File: src/rtl/adder_mw_ctrl_if.sv
// Requester-side bundle of the multi-word adder controller:
// start/done handshake, wide operands and wide result.
interface adder_mw_ctrl_if #(
  parameter int WIDTH = 4,
  parameter int WORDS = 4
) ();
  logic                     start;
  logic [WIDTH*WORDS-1:0]   a_in;
  logic [WIDTH*WORDS-1:0]   b_in;
  logic                     ci_in;
  logic                     busy;
  logic                     done;
  logic [WIDTH*WORDS-1:0]   sum_out;
  logic                     co_out;

  modport master (
    output start, a_in, b_in, ci_in,
    input  busy, done, sum_out, co_out
  );

  modport slave (
    input  start, a_in, b_in, ci_in,
    output busy, done, sum_out, co_out
  );
endinterface

File: src/rtl/adder_mw_ctrl.sv
// Multi-precision add controller: time-multiplexes one WIDTH-bit adder over
// WORDS chunks, least-significant first, chaining the carry through a register.
module adder_mw_ctrl #(
  parameter int WIDTH = 4,
  parameter int WORDS = 4
) (
  input  logic             clk,
  input  logic             rst_n,
  adder_mw_ctrl_if.slave   req,
  output logic [WIDTH-1:0] add_a,
  output logic [WIDTH-1:0] add_b,
  output logic             add_ci,
  input  logic [WIDTH-1:0] add_sum,
  input  logic             add_co
);

  localparam int TOTAL = WIDTH * WORDS;
  localparam int IDX_W = (WORDS > 1) ? $clog2(WORDS) : 1;
  localparam logic [IDX_W-1:0] LAST_IDX = IDX_W'(WORDS - 1);

  typedef enum logic [1:0] {
    IDLE = 2'd0,
    RUN  = 2'd1,
    DONE = 2'd2
  } state_t;

  state_t             state_r;
  logic [IDX_W-1:0]   idx_r;
  logic [TOTAL-1:0]   a_r;
  logic [TOTAL-1:0]   b_r;
  logic               carry_r;
  logic [TOTAL-1:0]   sum_r;
  logic               co_r;
  logic               busy_r;
  logic               done_r;

  // Chunk mux written as a compare chain so a non-power-of-two WORDS never
  // produces an out-of-range part select.
  function automatic logic [WIDTH-1:0] chunk_of(input logic [TOTAL-1:0] v,
                                                input logic [IDX_W-1:0] i);
    logic [WIDTH-1:0] r;
    r = {WIDTH{1'b0}};
    for (int k = 0; k < WORDS; k++) begin
      r = (i == IDX_W'(k)) ? v[k*WIDTH +: WIDTH] : r;
    end
    return r;
  endfunction

  assign req.busy    = busy_r;
  assign req.done    = done_r;
  assign req.sum_out = sum_r;
  assign req.co_out  = co_r;

  // Adder drive: current chunk and chained carry while running, quiet otherwise.
  always_comb begin
    add_a  = {WIDTH{1'b0}};
    add_b  = {WIDTH{1'b0}};
    add_ci = 1'b0;
    if (state_r == RUN) begin
      add_a  = chunk_of(a_r, idx_r);
      add_b  = chunk_of(b_r, idx_r);
      add_ci = carry_r;
    end else begin
      add_a  = {WIDTH{1'b0}};
      add_b  = {WIDTH{1'b0}};
      add_ci = 1'b0;
    end
  end

  // Sequencer: accept in IDLE, one chunk per RUN cycle, single-cycle DONE.
  always_ff @(posedge clk or negedge rst_n) begin
    if (!rst_n) begin
      state_r <= IDLE;
      idx_r   <= {IDX_W{1'b0}};
      a_r     <= {TOTAL{1'b0}};
      b_r     <= {TOTAL{1'b0}};
      carry_r <= 1'b0;
      sum_r   <= {TOTAL{1'b0}};
      co_r    <= 1'b0;
      busy_r  <= 1'b0;
      done_r  <= 1'b0;
    end else begin
      case (state_r)
        IDLE: begin
          done_r <= 1'b0;
          if (req.start) begin
            a_r     <= req.a_in;
            b_r     <= req.b_in;
            carry_r <= req.ci_in;
            idx_r   <= {IDX_W{1'b0}};
            busy_r  <= 1'b1;
            state_r <= RUN;
          end else begin
            busy_r  <= 1'b0;
          end
        end
        RUN: begin
          for (int k = 0; k < WORDS; k++) begin
            if (idx_r == IDX_W'(k)) begin
              sum_r[k*WIDTH +: WIDTH] <= add_sum;
            end
          end
          carry_r <= add_co;
          if (idx_r == LAST_IDX) begin
            co_r    <= add_co;
            done_r  <= 1'b1;
            state_r <= DONE;
          end else begin
            idx_r   <= idx_r + IDX_W'(1);
          end
        end
        DONE: begin
          done_r  <= 1'b0;
          busy_r  <= 1'b0;
          state_r <= IDLE;
        end
        default: begin
          done_r  <= 1'b0;
          busy_r  <= 1'b0;
          state_r <= IDLE;
        end
      endcase
    end
  end

endmodule

File: src/flat_wrapper.sv
// flat-port wrapper written by rule: the top's interface ports become plain ports
module adder_mw_ctrl_flat 
#(
  parameter int WIDTH = 4,
  parameter int WORDS = 4
)
  (clk, rst_n, add_a, add_b, add_ci, add_sum, add_co, req_start, req_a_in, req_b_in, req_ci_in, req_busy, req_done, req_sum_out, req_co_out);
  adder_mw_ctrl_if #(.WIDTH(WIDTH), .WORDS(WORDS)) req_i ();
  input  logic clk;
  input  logic rst_n;
  output logic [WIDTH-1:0] add_a;
  output logic [WIDTH-1:0] add_b;
  output logic add_ci;
  input  logic [WIDTH-1:0] add_sum;
  input  logic add_co;
  input wire logic [$bits(req_i.start)-1:0] req_start;
  input wire logic [$bits(req_i.a_in)-1:0] req_a_in;
  input wire logic [$bits(req_i.b_in)-1:0] req_b_in;
  input wire logic [$bits(req_i.ci_in)-1:0] req_ci_in;
  output wire logic [$bits(req_i.busy)-1:0] req_busy;
  output wire logic [$bits(req_i.done)-1:0] req_done;
  output wire logic [$bits(req_i.sum_out)-1:0] req_sum_out;
  output wire logic [$bits(req_i.co_out)-1:0] req_co_out;
  assign req_i.start = req_start;
  assign req_i.a_in = req_a_in;
  assign req_i.b_in = req_b_in;
  assign req_i.ci_in = req_ci_in;
  assign req_busy = req_i.busy;
  assign req_done = req_i.done;
  assign req_sum_out = req_i.sum_out;
  assign req_co_out = req_i.co_out;
  adder_mw_ctrl #(.WIDTH(WIDTH), .WORDS(WORDS)) u_core (.clk(clk), .rst_n(rst_n), .req(req_i), .add_a(add_a), .add_b(add_b), .add_ci(add_ci), .add_sum(add_sum), .add_co(add_co));
endmodule
File: config.mk
export PLATFORM = asap7
export DESIGN_NAME = adder_mw_ctrl_flat
export DESIGN_NICKNAME = d
export VERILOG_FILES = /design/src/rtl/adder_mw_ctrl_if.sv /design/src/rtl/adder_mw_ctrl.sv /design/src/flat_wrapper.sv
export SDC_FILE = /design/constraint.sdc
export NUM_CORES = 1
export LEC_CHECK = 0
export BUFFER_PORTS_ARGS = -buffer_cell BUFx2_ASAP7_75t_R
export CORE_MARGIN = 1
export CORE_UTILIZATION = 55
export CORNER = TC
export CTS_CLUSTER_DIAMETER = 5
export CTS_CLUSTER_SIZE = 14
export DETAILED_ROUTE_END_ITERATION = 10
export PLACE_DENSITY = 0.86
export SLEW_MARGIN = 10
export SYNTH_ARGS = -nofsm -noshare
export SYNTH_HDL_FRONTEND = slang
export SYNTH_SLANG_ARGS = --single-unit
File: constraint.sdc
# times in ps, capacitances in fF
create_clock -name clk -period 250 [get_ports clk]
set_input_delay 12.5 -clock clk [delete_from_list [all_inputs] [get_ports clk]]
set_output_delay 12.5 -clock clk [all_outputs]
set_load 1 [all_outputs]
## After elaboration in Yosys (flattened, before gate mapping)

Cells that the tools add are included.
W data, S select, Z words.

- $add $sub $neg: 1
- Multipliers: 0
- Divide/modulo/power cells: 0
- Magnitude comparators: 0
- Eq/ne operators: 7
- Shift-type cells: 0
- Multiplexer cells: 23
- Bitwise gates (word level): 0
- Reduce and logical (&&, ||, !) cells: 11

Operator list:

| operator | number |
|---|---|
| $mux W4 | 10 |
| $reduce_and A2 Y1 | 7 |
| $mux W2 | 4 |
| $pmux W2 S2 | 2 |
| $ne A2 B2 Y1 const B | 3 |
| $mux W1 | 5 |
| $eq A2 B1 Y1 const B | 2 |
| $eq A2 B2 Y1 const B | 2 |
| $logic_not A2 Y1 | 2 |
| $pmux W1 S2 | 2 |
| $reduce_and A3 Y1 | 1 |
| $add A2 B1 Y2 const B | 1 |
| $reduce_bool A2 Y1 | 1 |

- Bits in registers: 56
- Latch bits: 0
- RAM bits: 0
- ROM bits: 0
- Input bits: 41
- Memories: 0

## Logic depth before layout (Yosys ltp)

Gate-level depths: netlist of the first run.

- Word-level depth: 6
- Depth in mapped cells: 5
- Mapped depth without buffers: 3

## Least setup slack after synthesis of the first run

OpenSTA, ideal clock, no wires.

- Path kind: flip-flop to flip-flop
- Start point: register u_core.state_r[1]
- End point: register u_core.idx_r[0]
- Setup time: 8.5 ps
- Arrival time: 189.3 ps
- Path slack: 52.2 ps
- Stages on the path, launching flop included: 4
- Clock period less this slack: 197.8 ps
- Path through: DFFASRHQNx1 > INVx1 > OR4x2 > OA211x2

- Cells in the longest elaborated chain, start to end: 3
- Elaborated cells between the ends (all ways): 7
- Classes of those cells: eq/ne (3); mux (1); reduce/logical (3)

Ends and longest elaborated chain:

| element | RTL line | source |
|---|---|---|
| start, declared | adder_mw_ctrl.sv:27 | `state_t state_r;` |
| start signal, assigned | adder_mw_ctrl.sv:73 | `state_r <= IDLE;` |
| start signal, assigned | adder_mw_ctrl.sv:92 | `state_r <= RUN;` |
| start signal, assigned | adder_mw_ctrl.sv:107 | `state_r <= DONE;` |
| $eq A2 B1 Y1 / $logic_not A2 Y1 (equally long branches) | adder_mw_ctrl.sv:83 | `case (state_r)` |
| $ne A2 B2 Y1 (no line) / $reduce_bool A2 Y1 (equally long branches) | -- |  |
| $reduce_and A3 Y1 (no line) | -- |  |
| end signal, assigned | adder_mw_ctrl.sv:74 | `idx_r <= {IDX_W{1'b0}};` |
| end signal, assigned | adder_mw_ctrl.sv:90 | `idx_r <= {IDX_W{1'b0}};` |
| end signal, assigned | adder_mw_ctrl.sv:109 | `idx_r <= idx_r + IDX_W'(1);` |
| end, declared | adder_mw_ctrl.sv:28 | `logic [IDX_W-1:0] idx_r;` |

Several ways; a longest one is shown, not always the timed one.
A chain may end at the register's enable or synchronous reset.

## Final worst setup path of the first run

- Start point: register u_core.idx_r[1]
- End point: output port add_a[3]

- Cells in the longest elaborated chain, start to end: 6
- Elaborated cells between the ends (all ways): 9
- Classes of those cells: eq/ne (3); mux (5); reduce/logical (1)

Ends and longest elaborated chain:

| element | RTL line | source |
|---|---|---|
| $logic_not A2 Y1 | adder_mw_ctrl.sv:44 | `r = (i == IDX_W'(k)) ? v[k*WIDTH +: WIDTH] : r;` |
| $mux W4 (3 in a row) | adder_mw_ctrl.sv:44 |  |
| $mux W4 (*) | adder_mw_ctrl.sv:44 |  |
| $mux W4 (*) | adder_mw_ctrl.sv:59 | `if (state_r == RUN) begin` |
| end, declared | flat_wrapper.sv:11 | `output logic [WIDTH-1:0] add_a;` |

Mark *: on every way between the ends. The rest lies on a longest branch, timed or not.

==> metrics.txt, run 1 <==
status finished, violations left; violated checks setup timing; gpl congestion 0.5568; drt pass-1 iters 4; total power 1.541 mW; Final Hold Viols 0; CP max-delay cell DFFASRHQNx1; first-pass GRT wire length roughly 1500 um; register share of total power 34.7%; WP data required 238 ps; grt ovf 0; core outline area slightly above 70 um2; dpl cell area a little under 50 um2; mapped cell area 40.02 um2; Critical Path Max Stage Delay 84 ps; cell count after synthesis 261; Setup crit end kind output port; part of the power in the clock network 8.5%; clk buf depth 2; sequential share of the synthesized area 53.04%; r2r startpoint u_core.state_r[1]; R2R Path End u_core.a_r[5]; Startpoint Class register; number of buffers created by CTS 5; clk_skew ~7 ps; r2r setup slk 1 ps; Clock Tree Root BUFx2; H-Tree Depth 2; worst reg2reg path depth 6; Port Buffers 68; critical path type register to output port; fmax 3773 MHz; Gate power share 56.8%; Die Width 10.53 um; Tightest Pin Transition 114.7 ps; layout cell share with drive strength beyond 1 47.16%; Netlist cell types 29; die area 110.9 um2; Final HPWL DP 559.6 um; dpl ws approximately 25 ps; maxcap violations 0; Post-Syn Area per Cell 0.1533 um2; hold path startpoint req_a_in[14]; Worst Hold Path EP u_core.a_r[14]; RSZ-0062 raised after global routing yes; final setup fails 8; Layout Nets 551; io pins 69; sw power between 0.5 and 0.6 mW; Clock Sinks 56; residual DRC count 0; Yosys warning total 1; CP arrival 253 ps; antenna cells 0; CP top delay family flip-flops; Starting DRT DRC Count 78; Hold Crit Class input port to register; CP max FO 8; CP cell instances INVx2, AND3x4, AO33x2, BUFx3; Post-Route Utilization 83.67%; Die Y 10.53 um; routed len/inst 1.723 um; Buf/Inv on CP 2; period utilization 106.0%; largest net degree at the start of global routing 32; Initial Util between 50% and 60%; Sw Ratio 37.58%; Via-to-Cell Ratio 6.246; clock tree from TritonCTS built; Cell Pwr Density 25950 mW/mm2; Final min period 265.0 ps; hold path depth 4; Routed WL between 900 and 1000 um; vias in the first global route 3257; Rows 31; fin worst setup slack -15.03 ps; Filler Cell Count 263; internal power roughly 0.96 mW; synthesis-to-finish area growth 48.34%; total number of vias 3579; Max VDD drop 6.434 mV; Routed Antenna Nets 0; leakage power 41.05 nW; #FFs+latches synth between 50 and 60; Finished Cell Area 59.37 um2; Worst-path clk slew 47 ps; Clock Latency Late Sink 60 ps; Slew Limit Fails 0; Max-Slew Margin vs Limit 64.17%; GRT Resource Usage Total roughly a tenth
==> synthesized netlist by cell type <==
master | n | area, um2
DFFASRHQNx1 | 56 | 21.23
OA21x2 | 5 | 0.5103
OR2x2 | 1 | 0.08748
AND3x4 | 1 | 0.2041
OR5x1 | 4 | 0.4666
BUFx3 | 3 | 0.2624
INVx3 | 1 | 0.07290
BUFx12f | 1 | 0.2624
AO21x2 | 2 | 0.2041
OAI21x1 | 2 | 0.2333
AO33x2 | 8 | 1.166
AND3x1 | 3 | 0.2624
AND4x1 | 7 | 0.7144
BUFx6f | 8 | 1.166
TIEHIx1 | 1 | 0.04374
AO21x1 | 45 | 3.937
INVx1 | 23 | 1.006
INVx2 | 1 | 0.05832
OR4x2 | 1 | 0.1166
BUFx2 | 5 | 0.3645
AND5x1 | 8 | 0.9331
OR3x1 | 1 | 0.08748
BUFx4f | 2 | 0.2333
OA211x2 | 1 | 0.1166
NAND2x1 | 33 | 2.887
AND2x2 | 3 | 0.2624
OR4x1 | 1 | 0.1021
NOR2x1 | 33 | 2.887
AO221x1 | 1 | 0.1458
==> cell type report <==
type / instances / area (um2) / share of cell area (%)
tie: 56 / 2.449 / 4.126
timing repair inverter: 1 / 0.08748 / 0.1473
tap: 62 / 1.808 / 3.045
multi-input combinational: 160 / 15.56 / 26.20
sequential: 56 / 21.23 / 35.76
timing repair buffer: 205 / 16.23 / 27.33
clock buffer: 7 / 0.7144 / 1.203
inverter: 25 / 1.225 / 2.063
clock inverter: 1 / 0.07290 / 0.1228
==> repair_timing <==
action | in CTS | in global routing
hold buffers | 101 | 8
gates resized for setup | 18 | 11
hold endpoints to repair | 71 | 8
endpoints found under the setup margin | 9 | 23
setup buffers | 6 | 8
gates cloned | 1 | 1
pin swaps | 0 | 9
==> state kept, by name, summed over array words and instances, names as in the netlist <==
name	cells
u_core.a_r	16
u_core.b_r	16
u_core.carry_r	1
u_core.idx_r	2
u_core.req.busy	1
u_core.req.co_out	1
u_core.req.done	1
u_core.req.sum_out	16
u_core.state_r	2
==> layer usage <==
layer / wire [um] / share of wire [%] / vias up / track usage (%)
M3: 533 / 54 / 305 / 23.55
M7: 0 / 0 / - / 0
M5: 48 / 4.9 / 0 / 3.059
M1: - / - / 1329 / -
M6: 0 / 0 / 0 / 0
M2: 293 / 30 / 1886 / 20.21
M4: 111 / 11 / 59 / 3.012
==> per-stage QoR <==
| stage | setup TNS, ps | hold slack, ps | cells |
|---|---|---|---|
| global placement | 0 | 35.04 | 440 |
| detailed placement | 0 | 35.48 | 440 |
| global route | -171.9 | 0.09125 | 573 |
| finish | -112.4 | 0.6898 | 573 |
| CTS | -96.31 | -0.6546 | 556 |
| floorplan | 0 | -8.663 | 316 |
==> how the worst max path moves through the flow <==
stage / cells after the start / slack [ps] / from / endpoint
after floorplan: 3 / 52 / u_core.state_r[1] / u_core.idx_r[0]
after detailed placement: 4 / 25 / u_core.state_r[0] / add_a[3]
after global placement: 4 / 28 / u_core.state_r[0] / add_b[1]
final: 4 / -15 / u_core.idx_r[1] / add_a[3]
after global routing: 5 / -22 / u_core.idx_r[0] / add_b[3]
after CTS: 5 / -14 / u_core.idx_r[0] / add_b[3]
==> power by group through the flow <==
stage          clock network, mW  logic (mW)  registers (mW)
2_1_floorplan                  0       0.578           0.529
3_3_place_gp                   0       0.671           0.542
4_1_cts                    0.131       0.809           0.531
5_1_grt                    0.136       0.907           0.540
3_5_place_dp                   0       0.679           0.546
6_report                   0.131       0.875           0.534
==> cell families (layout without fill, tap and decap cells) <==
| family | count (synthesis) | count (layout) | synth area share [%] |
|---|---|---|---|
| simple gates | 96 | 96 | 22.51 |
| buf+inv | 44 | 239 | 8.561 |
| compound gates | 64 | 64 | 15.77 |
| other cells | 1 | 56 | 0.1093 |
| flops | 56 | 56 | 53.04 |
==> worst reg2reg max path: cells and delay by family (launching register included) <==
family,cells,stage delay [ps]
DFF,1,80
buffers and inverters,3,85
AOI/OAI and AO/OA,1,18
and+or+nand+nor,2,50
==> placed cells by master, fill, tap and decap left out, drive strengths merged <==
| cell | synthesis | layout |
|---|---|---|
| AND3 | 4 | 4 |
| AO21 | 47 | 47 |
| NAND2 | 33 | 33 |
| AND4 | 7 | 7 |
| OA21 | 5 | 5 |
| AND2 | 3 | 3 |
| OR3 | 1 | 1 |
| OAI21 | 2 | 2 |
| NOR2 | 33 | 33 |
| OR2 | 1 | 1 |
| TIEHI | 1 | 56 |
| BUF | 19 | 212 |
| AND5 | 8 | 8 |
| DFFASRHQN | 56 | 56 |
| AO33 | 8 | 8 |
| INV | 25 | 27 |
| OR4 | 2 | 2 |
| AO221 | 1 | 1 |
| OA211 | 1 | 1 |
| OR5 | 4 | 4 |
(Power assumes the default switching activity.)
==> run 2, diff against run 1 <==
CORE_UTILIZATION = 57   (was 55)
CTS_BUF_LIST = BUFx4_ASAP7_75t_R   (was default)
PLACE_DENSITY = 0.89   (was 0.86)
==> run 2 against run 1 <==
The run still ends with setup timing unresolved. Core utilization down 0.42 points. Clock skew down 3.5 ps. Critical path depth up 1. Maximum frequency about the same. Clock power down 5%. Highest routed layer unchanged.
==> metrics.txt, run 2 (synthesis results as in run 1) <==
Initial Util 59.42%; sw power 0.5662 mW; CP max FO 8; drt pass-1 iters 4; RSZ-0062 raised after global routing yes; Setup crit end kind output port; setup TNS -111.3 ps; clock tree from TritonCTS built; Final HPWL DP 562 um; gpl congestion ~0.57; Slew Limit Fails 0; vias in the first global route 3156; CP cell instances BUFx6f, BUFx12f, NAND2x1, AO33x2, BUFx3; M2 Use GR between 20 and 25%; Via-to-Cell Ratio 6.345; commonest non-fill, non-tap cell in the layout BUFx2; Buf/Inv on CP 3; Layout Nets 510; most frequent cells in the layout BUFx2 (138), DFFASRHQNx1 (56), TIEHIx1 (56); Worst-path clk slew roughly 30 ps; Gate power share 54.8%; Tightest Pin Transition between 100 and 150 ps; fmax 3776 MHz; violated checks setup timing; largest net degree at the start of global routing 30; Final Hold Viols 0; DP Cell Count 437; routed len/inst 1.725 um; H-Tree Depth 2; CP top delay family buffers and inverters; Filler Cell Count between 200 and 300; Clock Latency Late Sink 59 ps; Cell Pwr Density between 20000 and 30000 mW/mm2; first-pass GRT wire length approximately 1500 um; residual DRC count 0; grt peak-use layer M3; maxcap violations 0; Die Y 10.38 um; synthesis-to-finish area growth 40.11%; fin cells 530; dpl ws 26.60 ps; period utilization 105.9%; antenna cells 0; GRT Resource Usage Total 10.66%; internal power 0.8976 mW; Rows 30; Post-Route Utilization 83.25%; Critical Path Max Stage Delay between 60 and 70 ps; Startpoint Class register; WP data required ~240 ps; total number of vias 3363; Max VDD drop 6.835 mV; critical path type register to output port; status finished, violations left; grt ovf 0; fin worst setup slack -14.83 ps; die area 107.7 um2; Routed Antenna Nets 0; core outline area a little under 70 um2; Routed WL between 900 and 1000 um; register share of total power 36.6%; Final min period 264.8 ps; Hold Crit Class input port to register; io pins 69; GR Layer Usage M3 between 20% and 30%; Max-Slew Margin vs Limit around 63%; Starting DRT DRC Count 74; leakage power between 30 and 40 nW; clk buf depth 2; Clock Sinks 56; Hold WS 1.526 ps; part of the power in the clock network under 10%; Clock Tree Root BUFx4; clk_skew 3.509 ps; Sw Ratio 38.68%; Die Width just over 10 um; GR M4 Demand/Resource 2.603%; layout cell share with drive strength beyond 1 between 40% and 50%; number of buffers created by CTS 5; CP arrival 252 ps; final setup fails 8; CP max-delay cell DFFASRHQNx1; Port Buffers about 70
-- run 2: cell types whose count changed in the layout (fill, tap and decap cells not counted), moves of 2 or more --
cell / before / now
BUFx8: 2 / 0
BUFx4: 0 / 5
BUFx2: 174 / 138
BUFx3: 29 / 17
INVx4: 1 / 3
BUFx6f: 4 / 6
-- run 2: power by group through the flow --
| stage | combinational, mW | sequential [mW] | clock [mW] |
|---|---|---|---|
| after floorplan | 0.578 | 0.529 | 0 |
| after global placement | 0.667 | 0.541 | 0 |
| after detailed placement | 0.680 | 0.545 | 0 |
| after CTS | 0.781 | 0.532 | 0.126 |
| after global routing | 0.833 | 0.542 | 0.132 |
| final | 0.803 | 0.536 | 0.125 |
-- run 2: metrics by stage --
stage,instance area (um2),power [mW]
final,56.07,1.464
after global routing,56.07,1.508
after CTS,55.75,1.439
after detailed placement,48.07,1.225
after global placement,48.07,1.208
after floorplan,42.43,1.106
-- run 2: routing by layer --
| metal | routed length, um | vias up | share of wire (%) |
|---|---|---|---|
| M2 | 292 | 1778 | 32 |
| M4 | 100 | 53 | 11 |
| M1 | - | 1247 | - |
| M7 | 0 | - | 0 |
| M3 | 478 | 285 | 52 |
| M6 | 0 | 0 | 0 |
| M5 | 43 | 0 | 4.7 |
-- run 2: cell type report --
type / count / area, um2 / area share, %
sequential: 56 / 21.23 / 37.86
multi-input combinational: 160 / 15.62 / 27.85
timing repair buffer: 163 / 12.95 / 23.09
tie: 56 / 2.449 / 4.368
tap: 60 / 1.750 / 3.120
inverter: 25 / 1.166 / 2.080
clock buffer: 5 / 0.5103 / 0.9100
clock inverter: 3 / 0.2187 / 0.3900
timing repair inverter: 2 / 0.1895 / 0.3380
-- run 2: what timing repair did --
item | 4_1_cts | 5_1_grt
pin swaps | 0 | 3
endpoints found under the hold margin | 73 | 2
setup buffers | 5 | 0
hold buffers | 75 | 2
setup endpoints to repair | 9 | 9
gates cloned | 3 | 0
gates resized for setup | 25 | 5
-- run 2: worst paths after layout --
kind | startpoint | endpoint | slack, ps | cells past startpoint
hold reg to reg | u_core.req.sum_out[5] | u_core.req.sum_out[5] | 69 | 2
setup reg to reg | u_core.state_r[1] | u_core.b_r[8] | 7 | 5
setup / recovery | u_core.idx_r[0] | add_a[3] | -15 | 5
min in group asynchronous | rst_n | u_core.a_r[3] | 13 | 5
hold / removal | req_b_in[2] | u_core.b_r[2] | 2 | 4
max in group asynchronous | rst_n | u_core.req.sum_out[14] | 180 | 5
-- run 2: worst min-delay path: stages --
cell,delay [ps]
BUFx2,15
BUFx2,17
BUFx2,17
AO21x1,19
==> run 3, diff against run 2 <==
CORE_ASPECT_RATIO = 1.1   (was default)
==> run 3 against run 2 <==
The flow finishes with violations (hold timing, setup timing). Clock power rose by 4%. Combinational power rose by 2%. Register-to-register slack got worse by 7 ps. Core utilization fell by 0.98 points. Routed wire length rose by 9.7%. Clock skew rose by 1.4 ps. Hold slack got worse by 3.1 ps. Global-route usage rose by 0.71 points. Cell count rose by 0.75%. Clock-buffer cell count rose by 2.
==> metrics.txt, run 3 (synthesis results as in run 1) <==
most frequent cells in the layout BUFx2 (134), DFFASRHQNx1 (56), TIEHIx1 (56); Routed Antenna Nets 0; Post-Route Utilization about 82%; commonest non-fill, non-tap cell in the layout BUFx2; dpl cell area 48.13 um2; CP max FO 8; Cell Pwr Density 26410 mW/mm2; Port Buffers a little under 70; number of buffers created by CTS 5; maxcap violations 0; Filler Cell Count between 200 and 300; period utilization 106.2%; r2r setup slk around 0.26 ps; gpl congestion about 0.56; drt pass-1 iters 4; Finished Cell Area 56.42 um2; Hold WS -1.555 ps; Die Y 10.79 um; DR WL M4 122 um; Die Width 9.989 um; fin worst setup slack -15.54 ps; GRT Resource Usage Total 11.37%; Routed WL 1003 um; Clock Sinks 56; CP max-delay cell DFFASRHQNx1; Worst-path clk slew 30 ps; Initial Util roughly 58%; clk buf depth 2; GR Layer Usage M3 26.20%; Max-Slew Margin vs Limit between 60 and 70%; status finished, violations left; H-Tree Depth 2; CP cell instances INVx2, AND3x4, AO33x2, BUFx3; Final Hold Viols 1; largest net degree at the start of global routing 31; Final min period roughly 270 ps; io pins around 70; leakage power 37.99 nW; RSZ-0062 raised after global routing yes; Starting DRT DRC Count roughly 130; fmax 3766 MHz; Critical Path Max Stage Delay 81 ps; vias in the first global route between 3000 and 4000; Tightest Pin Transition 111.6 ps; Startpoint Class register; clock tree from TritonCTS built; R2R Path End u_core.a_r[1]; Hold Crit Class input port to asynchronous set/reset pin; Final HPWL DP 570.1 um; Setup crit end kind output port; GR M4 Demand/Resource 2.958%; total number of vias 3466; synthesis-to-finish area growth 40.98%; die area about 110 um2; antenna cells 0; M2 Use GR 21.96%; grt ovf 0; r2r startpoint u_core.state_r[1]; layout cell share with drive strength beyond 1 42.77%; clk_skew 4.903 ps; critical path type register to output port; routed len/inst 1.878 um; core outline area 68.58 um2; M2 WL 271 um; grt peak-use layer M3; final setup fails 8; Slew Limit Fails 0; residual DRC count 0; Via-to-Cell Ratio 6.491; worst reg2reg path depth 5; first-pass GRT wire length 1544 um; CP arrival 253 ps; WP data required 238 ps; Clock Tree Root BUFx4; Max VDD drop 7.687 mV; Clock Latency Late Sink 59 ps; Layout Nets 510; Rows 32; violated checks hold timing, setup timing; M3 wire length 546 um
==> run 3: cell count changes in the layout (fill, tap and decap cells not counted) <==
cell and change:
INVx4 -3, INVx8 +1, BUFx2 -4, INVx1 -1, BUFx12f +1, BUFx4f +1, NAND2x1 +1, BUFx3 +4
INVx5 -1, BUFx6f -1, NAND2x2 -1, BUFx4 +2, INVx2 +1
==> run 3: worst max path at each step <==
stage / end / cells past startpoint / startpoint / slack, ps
6_report: add_a[1] / 4 / u_core.idx_r[1] / -16
3_5_place_dp: u_core.a_r[4] / 4 / u_core.state_r[1] / 24
3_3_place_gp: u_core.a_r[10] / 4 / u_core.state_r[1] / 27
4_1_cts: add_a[1] / 5 / u_core.idx_r[0] / -6
2_1_floorplan: u_core.idx_r[0] / 3 / u_core.state_r[1] / 52
5_1_grt: add_b[1] / 4 / u_core.idx_r[1] / -20
==> run 3: cell type report <==
class | instances | area [um2] | area share, %
clock buffers | 7 | 0.7144 | 1.266
clock inverters | 1 | 0.05832 | 0.1034
inverters | 25 | 1.239 | 2.196
multi-input cells | 160 | 15.56 | 27.57
flip-flops and latches | 56 | 21.23 | 37.62
well taps | 64 | 1.866 | 3.307
tie cells | 56 | 2.449 | 4.341
repair buffers | 164 | 13.24 | 23.46
repair inverters | 1 | 0.07290 | 0.1292
==> run 3: per-layer routing <==
| layer | share of wire, % | up-vias |
|---|---|---|
| M1 | - | 1247 |
| M2 | 27 | 1821 |
| M3 | 54 | 327 |
| M4 | 12 | 71 |
| M5 | 6.2 | 0 |
| M6 | 0 | 0 |
| M7 | 0 | - |
==> run 3: stage by stage <==
step | power, mW | instances | hold slack (ps) | setup WS (ps) | setup TNS [ps]
2_1_floorplan | 1.106 | 316 | -8.663 | 52.17 | 0
3_3_place_gp | 1.209 | 439 | 34.97 | 26.60 | 0
3_5_place_dp | 1.224 | 439 | 35.30 | 24.11 | 0
4_1_cts | 1.438 | 531 | 0.4434 | -6.414 | -40.54
5_1_grt | 1.533 | 534 | 1.026 | -19.89 | -151.8
6_report | 1.490 | 534 | -1.555 | -15.54 | -115.4
==> run 3: worst max-delay path: cells and delay by family (launching register included) <==
family,cells,cell delay [ps]
flip-flops,1,81
AO/OA/AOI/OAI,1,43
buffers and inverters,2,35
AND/OR/NAND/NOR,1,31
==> run 3: repair_timing <==
item | 4_1_cts | 5_1_grt
gates resized for setup | 21 | 8
setup buffers | 8 | 3
setup endpoints to repair | 9 | 10
hold buffers | 74 | 0
pin swaps | 7 | 2
gates cloned | 2 | 0
hold endpoints to repair | 68 | 0
==> run 3: report_power, final <==
group | switching, mW | leakage (nW) | internal, mW
Clock | 0.0785 | 0.887 | 0.0517
Sequential | 0.0928 | 9.58 | 0.444
Combinational | 0.400 | 27.5 | 0.424
Total | 0.571 | 38.0 | 0.919
